<file path="src/rtl/hack_pkg.sv">
// Shared types for the Hack PC/branch path: jump-field encoding and the jump condition.
// Default sizes are the reference Hack geometry (32K-word ROM, 8-deep return stack).
package hack_pkg;

  localparam int PC_W_DEF      = 15;
  localparam int RAS_DEPTH_DEF = 8;
  localparam int CNT_W_DEF     = 16;

  typedef enum logic [2:0] {
    JNULL = 3'b000,
    JGT   = 3'b001,
    JEQ   = 3'b010,
    JGE   = 3'b011,
    JLT   = 3'b100,
    JNE   = 3'b101,
    JLE   = 3'b110,
    JMP   = 3'b111
  } jump_e;

  // Each jjj bit enables one ALU sign class: bit2 negative, bit1 zero, bit0 positive.
  // zr=ng=1 cannot come from the ALU and is deliberately evaluated literally.
  function automatic logic jump_cond(input logic is_c, input jump_e jjj,
                                     input logic zr, input logic ng);
    return is_c & ((jjj[2] & ng) | (jjj[1] & zr) | (jjj[0] & ~zr & ~ng));
  endfunction

endpackage

</file>
<file path="src/rtl/hack_ras.sv">
// Circular return-address stack; push overwrites the oldest entry when full, pop when empty is a no-op.
// Single-cycle update; pop has priority over push; ovf/unf are combinational pulses for the caller.
module hack_ras
  import hack_pkg::*;
#(
  parameter int  PC_W      = PC_W_DEF,
  parameter int  RAS_DEPTH = RAS_DEPTH_DEF,
  localparam int CW        = $clog2(RAS_DEPTH + 1),
  localparam int PTR_W     = $clog2(RAS_DEPTH)
) (
  input  logic            clk,
  input  logic            rst,
  input  logic            push_vld,
  input  logic [PC_W-1:0] push_dat,
  input  logic            pop_vld,
  output logic [PC_W-1:0] top_dat,
  output logic [CW-1:0]   count,
  output logic            empty,
  output logic            ovf_pulse,
  output logic            unf_pulse
);

  localparam logic [PTR_W-1:0] LAST_IDX = PTR_W'(RAS_DEPTH - 1);

  logic [PC_W-1:0]  mem_q [RAS_DEPTH];
  logic [PC_W-1:0]  mem_d [RAS_DEPTH];
  logic [PTR_W-1:0] sp_q, sp_d;
  logic [CW-1:0]    cnt_q, cnt_d;
  logic [PTR_W-1:0] top_idx;
  logic             full;

  // sp_q is the next free slot; the newest entry sits just below it, modulo depth.
  assign top_idx = (sp_q == '0) ? LAST_IDX : sp_q - PTR_W'(1);
  assign top_dat = mem_q[top_idx];
  assign full    = (cnt_q == CW'(RAS_DEPTH));
  assign empty   = (cnt_q == '0);
  assign count   = cnt_q;

  assign ovf_pulse = push_vld & ~pop_vld & full;
  assign unf_pulse = pop_vld & empty;

  always_comb begin
    mem_d = mem_q;
    sp_d  = sp_q;
    cnt_d = cnt_q;
    if (pop_vld) begin
      if (!empty) begin
        sp_d  = top_idx;
        cnt_d = cnt_q - CW'(1);
      end
    end else if (push_vld) begin
      mem_d[sp_q] = push_dat;
      sp_d        = (sp_q == LAST_IDX) ? '0 : sp_q + PTR_W'(1);
      if (!full) begin
        cnt_d = cnt_q + CW'(1);
      end
    end
  end

  always_ff @(posedge clk or posedge rst) begin
    if (rst) begin
      mem_q <= '{default: '0};
      sp_q  <= '0;
      cnt_q <= '0;
    end else begin
      mem_q <= mem_d;
      sp_q  <= sp_d;
      cnt_q <= cnt_d;
    end
  end

endmodule

</file>
<file path="src/rtl/hack_branch_pc.sv">
// Hack PC/branch unit: priority stall > ret > jump > increment, with call/return stack and stats.
// New pc and taken appear one clock after inputs are sampled; stall freezes all state for that cycle.
module hack_branch_pc
  import hack_pkg::*;
#(
  parameter int PC_W      = PC_W_DEF,
  parameter int RAS_DEPTH = RAS_DEPTH_DEF,
  parameter int CNT_W     = CNT_W_DEF
) (
  input  logic                             clk,
  input  logic                             rst,
  input  logic                             stall,
  input  logic                             is_c,
  input  logic [2:0]                       jjj,
  input  logic                             zr,
  input  logic                             ng,
  input  logic [PC_W-1:0]                  target,
  input  logic                             call,
  input  logic                             ret,
  input  logic                             clr_flags,
  output logic [PC_W-1:0]                  pc,
  output logic                             taken,
  output logic [$clog2(RAS_DEPTH+1)-1:0]   ras_count,
  output logic                             ras_ovf,
  output logic                             ras_unf,
  output logic [CNT_W-1:0]                 jump_cnt
);

  logic [PC_W-1:0]  pc_q, pc_d;
  logic             taken_q, taken_d;
  logic [CNT_W-1:0] jump_cnt_q, jump_cnt_d;
  logic             ras_ovf_q, ras_ovf_d;
  logic             ras_unf_q, ras_unf_d;

  logic             cond;
  logic             bump;
  logic [PC_W-1:0]  pc_inc;
  logic             push_vld;
  logic             pop_vld;
  logic [PC_W-1:0]  ras_top;
  logic             ras_empty;
  logic             ras_ovf_pulse;
  logic             ras_unf_pulse;

  assign cond   = jump_cond(is_c, jump_e'(jjj), zr, ng);
  assign pc_inc = pc_q + PC_W'(1);

  hack_ras #(
    .PC_W      (PC_W),
    .RAS_DEPTH (RAS_DEPTH)
  ) u_ras (
    .clk       (clk),
    .rst       (rst),
    .push_vld  (push_vld),
    .push_dat  (pc_inc),
    .pop_vld   (pop_vld),
    .top_dat   (ras_top),
    .count     (ras_count),
    .empty     (ras_empty),
    .ovf_pulse (ras_ovf_pulse),
    .unf_pulse (ras_unf_pulse)
  );

  always_comb begin
    pc_d       = pc_q;
    taken_d    = 1'b0;
    jump_cnt_d = jump_cnt_q;
    push_vld   = 1'b0;
    pop_vld    = 1'b0;
    bump       = 1'b0;
    if (!stall) begin
      if (ret) begin
        // A return on an empty stack falls through to the next instruction.
        pop_vld = 1'b1;
        if (!ras_empty) begin
          pc_d    = ras_top;
          taken_d = 1'b1;
          bump    = 1'b1;
        end else begin
          pc_d = pc_inc;
        end
      end else if (cond) begin
        pc_d     = target;
        taken_d  = 1'b1;
        bump     = 1'b1;
        push_vld = call;
      end else begin
        pc_d = pc_inc;
      end
    end
    if (bump && (jump_cnt_q != '1)) begin
      jump_cnt_d = jump_cnt_q + CNT_W'(1);
    end
  end

  // Kept apart from the mux above: the stack's pulses are derived from push_vld/pop_vld.
  always_comb begin
    ras_ovf_d = (ras_ovf_q & ~clr_flags) | ras_ovf_pulse;
    ras_unf_d = (ras_unf_q & ~clr_flags) | ras_unf_pulse;
  end

  always_ff @(posedge clk or posedge rst) begin
    if (rst) begin
      pc_q       <= '0;
      taken_q    <= 1'b0;
      jump_cnt_q <= '0;
      ras_ovf_q  <= 1'b0;
      ras_unf_q  <= 1'b0;
    end else begin
      pc_q       <= pc_d;
      taken_q    <= taken_d;
      jump_cnt_q <= jump_cnt_d;
      ras_ovf_q  <= ras_ovf_d;
      ras_unf_q  <= ras_unf_d;
    end
  end

  assign pc       = pc_q;
  assign taken    = taken_q;
  assign jump_cnt = jump_cnt_q;
  assign ras_ovf  = ras_ovf_q;
  assign ras_unf  = ras_unf_q;

endmodule

</file>
<file path="config.mk">
export PLATFORM = asap7
export DESIGN_NAME = hack_branch_pc
export DESIGN_NICKNAME = d
export VERILOG_FILES = /design/src/rtl/hack_pkg.sv /design/src/rtl/hack_ras.sv /design/src/rtl/hack_branch_pc.sv
export SDC_FILE = /design/constraint.sdc
export NUM_CORES = 1
export LEC_CHECK = 0
export BUFFER_PORTS_ARGS = -buffer_cell BUFx2_ASAP7_75t_R
export CAP_MARGIN = 20
export CORE_UTILIZATION = 35
export CORNER = TC
export DETAILED_ROUTE_END_ITERATION = 6
export GPL_ROUTABILITY_DRIVEN = 0
export RECOVER_POWER = 25
export SLEW_MARGIN = 10
export SYNTH_ARGS = -nofsm -noshare
export SYNTH_HDL_FRONTEND = slang
export SYNTH_SLANG_ARGS = --single-unit
</file>
<file path="constraint.sdc">
# times in ps, capacitances in fF
create_clock -name clk -period 600 [get_ports clk]
set_clock_uncertainty 20 [all_clocks]
set_input_delay 60 -clock clk [delete_from_list [all_inputs] [get_ports clk]]
set_output_delay 60 -clock clk [all_outputs]
set_load 0.5 [all_outputs]
</file>
==> results summary, run 1 <==
The commonest cells after synthesis are NAND2x1_ASAP7_75t_R, DFFASRHQNx1_ASAP7_75t_R, OA21x2_ASAP7_75t_R, INVx1_ASAP7_75t_R, BUFx2_ASAP7_75t_R. The run finished, with violations left. The buffer depth of the longest clock path came out at 2. The number of I/O pins is 65. The clock period could shrink to about 430 ps. The area of the die came out at ~450 um2. Input and output buffers added on the ports amount to 64. The core utilization of the finished layout came out at 40.4%. The source-to-sink clock delay at the later pin of the worst-skew pair is a little under 90 ps. The capture point of the critical path is pc[14]. The total chip power is 1.56 mW. Counting tap cells, the placed design contains a total of around 1200 instances. The root buffer selected by CTS is BUFx4_ASAP7_75t_R.

The share of cells above drive strength 1 is between 30 and 40%. Summed over all instances, the cell type with the most area after synthesis is DFFASRHQNx1_ASAP7_75t_R. The final count of pins violating max slew was 0. The floorplan has ~70 rows. After clock tree synthesis, the repair step resized 0 gates. The critical path data required time is 646 ps. The number of global-route vias before repair came to about 8000.

The worst hold margin came out at -11.1 ps. The remaining antenna violation count after routing came out at 0. In this run the static leakage power is between 100 and 150 nW.

The final layout net count is 1141. The number of failing hold endpoints at the final stage is 4. Combinational logic burns a little over two fifths of the power.

The clock drives ~160 sinks. The startpoint of the worst-slack reg-to-reg timing path is pc[0]. The number of detailed-routing iterations run before antenna repair is 4.

The count of state elements after synthesis is 161. The final count of negative-setup-slack endpoints came out at 0. The class of the most critical setup path is flop to flop. 0 antenna diodes ended up in the layout. The synthesized instance count came out at 899. Across the run, the number of max-cap violations was 0.

The placed wire-length estimate after detailed placement came out at between 2000 and 2500 um. The maximum number of pins on one net before global-route repair is 100. The achievable clock frequency is 2310 MHz. The placement-stage worst setup slack came out at 167 ps.

Once layout is done, the placed cells without fillers occupy ~150 um2. The worst reg2reg path depth is 6. The global-route wire length before repair is 4640 um. The worst slew margin relative to its limit came out at 14.1%. The routed length on M4 is 199 um.

The highest net fanout along the worst path is 14. The initial utilization of the core area, before any placement, comes to 35.2%. The DRC violation count after routing came out at 0. The source of the critical timing path is pc[0].

Across the VDD grid, the largest voltage drop is 2.87 mV. The share of synthesized area occupied by flip-flops and latches is 47.0%. For this run the aggregate overflow at the end of global routing stands at 0. The total global-route track usage is 8.15%. The worst path uses 72.3% of the clock period. The routed length on M3 came out at roughly 1500 um. The chip height is 21.3 um. The min-delay analysis places its worst path in the category input port to async pin.

The actual slew at the worst max-slew pin is 275 ps. From synthesis to final layout, the design area changed by 14.8%. The mean routed wirelength per cell came out at 2.38 um. By area the synthesized netlist is led by DFFASRHQNx1_ASAP7_75t_R, NAND2x1_ASAP7_75t_R, OA21x2_ASAP7_75t_R, OA211x2_ASAP7_75t_R, BUFx2_ASAP7_75t_R.

The share of the synthesized area in the top cell type is approximately 47%. The number of distinct library cells after synthesis is 38. In this run, the clock network consumes 18.0% of the power.

The clock transition at the registers of the reported paths came out at roughly 18 ps. The post-CTS repair timing setup buffer count is 0. The worst setup path is captured at a flop.

The worst-case setup margin in the final layout is 166 ps. Summed over all nets, the switching power comes to approximately 0.57 mW. The aggregate routed wire length is 3010 um. The register share of total power is 38.2%.

The flip-flop cell with the highest count after synthesis is DFFASRHQNx1_ASAP7_75t_R. The setup slack of the most critical reg-to-reg path is 166 ps. Summing all placed instances gives a cell area of 143 um2. The mapped netlist covers 130 um2. The total power per unit cell area is 10500 nW/um2. The endpoint identified for the worst register-to-register timing path is pc[14]. In this run switching power makes up 36.6% of total power. Data on the critical path arrives at its endpoint at ~480 ps. For this run, the number of standard cells in the final layout without fillers is around 1300. The total of warnings raised by yosys came out at 1.

TritonCTS built the clock tree. The cell-internal power is 0.989 mW. In the post-synthesis netlist, the cell with the most instances is NAND2x1_ASAP7_75t_R. The hold-fix buffer count after cts came out at 8. The number of buffers created by CTS came out at 17.

The width of the die is 21.3 um. The worst setup path is launched from a flop. The final reports fail on negative hold slack. Setup repair after global routing left no endpoint under its margin.

The total number of H-tree levels came out at 4. The setup TNS is 0 ps. The initial detailed-routing violation count is 273. The core footprint is 369 um2.

The vias after detailed routing came out at between 9000 and 10000. After detailed routing, the number of vias per cell comes to 7.34. Of all flip-flops after synthesis, the portion carrying an async set or reset was between 90% and 100%. The synthesized area per cell came out at 0.144 um2. The M2 layer wirelength in the final routing is 1230 um.
## final cells by class
type                            instances  area, um2
Tap cell                              142       4.14
Clock buffer                           22       4.17
Inverter                               85       3.78
Sequential cell                       161       61.0
Multi-Input combinational cell        594       60.5
Tie cell                              161       7.04
Clock inverter                         10      0.919
Timing Repair Buffer                   93       7.30
Fill cell                            1792        220
## power groups by stage
stage          registers (mW)  logic (mW)  clock network, mW
2_1_floorplan           0.579       0.582                  0
5_1_grt                 0.603       0.717              0.295
3_3_place_gp            0.602       0.678                  0
4_1_cts                 0.595       0.684              0.284
3_5_place_dp            0.600       0.681                  0
6_report                0.596       0.684              0.281
## kinds of logic after synthesis
| family | Yosys count | synth area share (%) |
|---|---|---|
| adder cells (fa/ha/maj) | 1 | 0.157 |
| AO/OA/AOI/OAI | 260 | 21.9 |
| AND/OR/NAND/NOR | 306 | 21.1 |
| buffers and inverters | 143 | 6.28 |
| other | 1 | 0.0337 |
| XOR/XNOR | 27 | 3.44 |
| flip-flops | 161 | 47.0 |
## worst min path at each step
stage	startpoint	end	slack, ps	depth (start not counted)
after global routing	stall	pc[8]	0.09	2
after CTS	target[9]	pc[9]	0.1	3
after detailed placement	jump_cnt[11]	jump_cnt[11]	42	1
after global placement	jump_cnt[11]	jump_cnt[11]	41	1
after floorplan	jump_cnt[15]	jump_cnt[15]	39	1
final	rst	pc[5]	-11	2
## routing by layer
metal,GRT usage (%),share of wire [%]
M5,1.89,2.3
M3,16.6,50
M7,0,0
M2,19.6,41
M6,0,0
M4,1.61,6.6
## sequential cells by signal (all words and copies together) (netlist names)
name and cells:
u_ras.count 4, jump_cnt 16, pc 15, u_ras.mem_q 120
ras_ovf 1, ras_unf 1, u_ras.sp_q 3, taken 1
## cell usage in the layout (no fill, tap or decap), types with 25 or more instances in the layout
master                   netlist  routed
NAND2x1_ASAP7_75t_R          163     163
DFFASRHQNx1_ASAP7_75t_R      161     161
TIEHIx1_ASAP7_75t_R            1     161
OA21x2_ASAP7_75t_R           126     126
INVx1_ASAP7_75t_R             84      83
BUFx2_ASAP7_75t_R             53      74
OA211x2_ASAP7_75t_R           50      50
AND2x2_ASAP7_75t_R            41      41
AO21x1_ASAP7_75t_R            35      35
AND3x1_ASAP7_75t_R            25      25
## critical path: stages (launching register included)
cell                     delay (ps)
DFFASRHQNx1_ASAP7_75t_R         107
OR4x1_ASAP7_75t_R                81
OR4x1_ASAP7_75t_R                58
OR3x2_ASAP7_75t_R                45
XNOR2x1_ASAP7_75t_R              43
OA21x2_ASAP7_75t_R               33
OA22x2_ASAP7_75t_R               21
Note: power is estimated with default switching activity, not from simulation.
==> inputs of run 2 (changes only) <==
Settings changed: ABC_AREA set to 1.
Clock period 600 ps to 350 ps, I/O delays scaled along.
==> run 2 against run 1 <==
Against the previous run:
- the run ends with max-slew violations unresolved
- utilization grew 1.8 points
- critical endpoint is now pc[10]
- non-clock buffer count grew 122
- register-to-register slack lost 150 ps
- sequential share of layout area shrank 6.8 points
- fmax grew 29%
- largest cell class is now multi-input gates
- global-route usage grew 0.36 points
- sequential power grew 56%
- setup slack lost 150 ps
- critical path type unchanged
- combinational power grew to 2.6 times the previous value
==> results summary, run 2 <==
The library cell used most frequently in the layout, excluding fill and tap cells, is NOR2x1_ASAP7_75t_R. The actual slew at the worst max-slew pin came out at approximately 390 ps. From left edge to right edge, the die measures roughly 23 um.

After detailed routing, the number of remaining DRC violations is 0. The number of buffers created by CTS is 17. Leaving out fill and tap cells, the most frequent cells in the layout are NOR2x1_ASAP7_75t_R, DFFASRHQNx1_ASAP7_75t_R, TIEHIx1_ASAP7_75t_R, INVx1_ASAP7_75t_R, BUFx2_ASAP7_75t_R. The buffer depth of the longest clock path is 2.

The number of global-route vias before repair was 9793. The final layout net count is 1467. The critical path is of the flop to flop type. The static leakage is 127 nW. The placed wire-length estimate after detailed placement came out at 2500 um. The arrival time of the worst setup path came out at 386 ps. Sequential cells were found to cover 40.8% of the synthesized design area. The initial detailed-routing violation count is ~160. The final cycle utilization of the critical path is 96.3%.

Port buffering added 64 buffers. The remaining antenna violation count after routing is 0. The critical path data required time came out at between 300 and 400 ps. The worst slew margin relative to its limit came out at -20.4%. Setup repair after global routing left no endpoint under its margin. Cells with a size suffix above 1 make up 27.4% of the layout. Clock latency on the worst-skew pair, taken at its later pin, is 90 ps. The final count of pins violating max slew is 78. The chip height is 22.7 um. The vias after detailed routing came out at 10800. The number of I/O pins came out at between 60 and 70. Setup violations remaining at the end of the flow were counted as 0. The clock period could shrink to approximately 340 ps.

In this run, placement finished with an instance count of 1491. The standard-cell row count came out at 76. The total power per unit cell area is 17700 nW/um2. The path class of the tightest hold or removal check is input port to flop. The biggest area contributor in the post-synthesis netlist is DFFASRHQNx1_ASAP7_75t_R. The worst setup path is captured at a flop. The final antenna diode count is 0. The global-route wire length before repair came out at ~5500 um.

The total of warnings raised by yosys is 1. In the post-synthesis netlist, the biggest area contributors are DFFASRHQNx1_ASAP7_75t_R, NOR2x1_ASAP7_75t_R, AOI21x1_ASAP7_75t_R, OAI21x1_ASAP7_75t_R, NAND2x1_ASAP7_75t_R. The number of cells in the finished layout apart from fillers came out at between 1500 and 2000. The pre-antenna-repair detailed-routing pass consisted of 3 iterations. The synthesized instance count came out at 1100. The TritonCTS clock tree is done. Synthesis inferred 161 register bits.

The type of origin of the critical path is a flop. The share of flip-flops with an asynchronous set or reset came out at 100%. Across the VDD grid, the largest voltage drop is 5.57 mV. The mean number of vias per cell is 6.74. In this run the cell area of the synthesized design comes to 150 um2. The clock transition at the registers of the reported paths came out at 17 ps. The maximum number of pins on one net before global-route repair came out at 78. The number of maximum-capacitance constraint violations is 0.

The total overflow left after global routing is 0. Among all flip-flop cells after synthesis, the most frequent one is DFFASRHQNx1_ASAP7_75t_R. The root buffer selected by CTS is BUFx4_ASAP7_75t_R. The die covers 514 um2. The core region is around 420 um2. The register with the most flip-flops in the layout has 120 of them. The total chip power is 3.17 mW. The achievable clock frequency came out at 2970 MHz. The final layout contains routed wiring with a total length of 3510 um. The number of failing hold endpoints at the final stage is 0. The setup TNS came out at 0 ps. The starting density of the core came out at 35.3%. NOR2x1_ASAP7_75t_R is the most common cell in the netlist.

The total global-route track usage is 8.51%. The checks that failed: max-slew violations. The mean routed wirelength per cell is 2.19 um.

Averaged over all synthesized cells, the footprint is 0.136 um2. Of the post-synthesis cell area, the dominant cell type holds roughly two fifths. The highest net fanout along the worst path is 16. The worst hold margin came out at 6.66 ps. The area growth from synthesis to layout is 19.5%. The largest register by flop count is u_ras.mem_q. The total number of H-tree levels is 4. The flow ran to the end, but the final reports show violations.

The number of distinct library cells after synthesis came out at 37. The sink count of the clock tree came out at 161. By count the netlist is led by NOR2x1_ASAP7_75t_R, DFFASRHQNx1_ASAP7_75t_R, INVx1_ASAP7_75t_R, AOI21x1_ASAP7_75t_R, NAND2x1_ASAP7_75t_R.
==> run 2: power breakdown <==
part           leakage, nW  switching (mW)  internal (mW)
Sequential            27.6           0.149          0.781
Clock                 6.83           0.215          0.252
Combinational         92.6            1.06          0.709
Total                  127            1.42           1.74
==> run 2: cell type report <==
type	count	area, um2
fill	2128	245
multi-input combinational	725	76.9
sequential	161	61.0
timing repair buffer	215	17.3
inverter	158	7.09
tie	161	7.04
tap	152	4.43
clock buffer	24	4.21
clock inverter	7	0.627
==> run 2: per-layer routing <==
layer	GRT usage, %	routed length [um]	up-vias	part of all wire [%]
M6	0	0	0	0
M1	-	-	4033	-
M2	21.4	1500	6267	43
M5	1.63	47	0	1.3
M4	2.07	266	38	7.6
M7	0	0	-	0
M3	16.5	1700	470	48
==> run 2: repair_timing <==
action                     4_1_cts  5_1_grt
hold endpoints to repair        57        4
resized for setup                0        2
setup buffers                    0        2
setup endpoints to repair        0       14
hold buffers                    77        2
==> run 2: final timing paths <==
kind / start / end / slack [ps] / cells past startpoint
max: u_ras.sp_q[0] / pc[10] / 13 / 10
min: jjj[0] / taken / 7 / 5
max reg2reg: u_ras.sp_q[0] / pc[10] / 13 / 10
min reg2reg: jump_cnt[2] / jump_cnt[2] / 36 / 1
max in group asynchronous: rst / u_ras.mem_q[59] / 121 / 7
min in group asynchronous: rst / u_ras.mem_q[67] / 51 / 7
==> run 2: worst max-delay path, stage by stage (launching register included) <==
cell and delay (ps):
DFFASRHQNx1_ASAP7_75t_R 77, NAND2x1_ASAP7_75t_R 31, BUFx6f_ASAP7_75t_R 33, NAND2x1_ASAP7_75t_R 15, BUFx3_ASAP7_75t_R 30, NOR2x1_ASAP7_75t_R 20
OAI21x1_ASAP7_75t_R 13, AOI21x1_ASAP7_75t_R 22, OAI21x1_ASAP7_75t_R 17, AOI21x1_ASAP7_75t_R 14, BUFx2_ASAP7_75t_R 19
==> run 2: kinds of logic (layout without fill, tap and decap cells) <==
kind of cell	Yosys count	in the layout	share of synthesized area, %
other	1	161	0.0293
AOI/OAI and AO/OA	341	341	26.8
DFF	161	161	40.8
adders and majority gates	1	1	0.137
xor gates and xnor gates	30	30	3.22
and+or+nand+nor	353	353	21.2
buffers and inverters	213	404	7.80
==> run 2: per-stage QoR <==
step | cell area, um2 | worst slack (ps) | util (%)
floorplan | 157 | 9.74 | -
global placement | 168 | 14.0 | 39.7
detailed placement | 168 | 7.84 | 39.7
CTS | 178 | 5.62 | 42.2
global route | 179 | 1.24 | 42.2
finish | 179 | 13.1 | 42.2
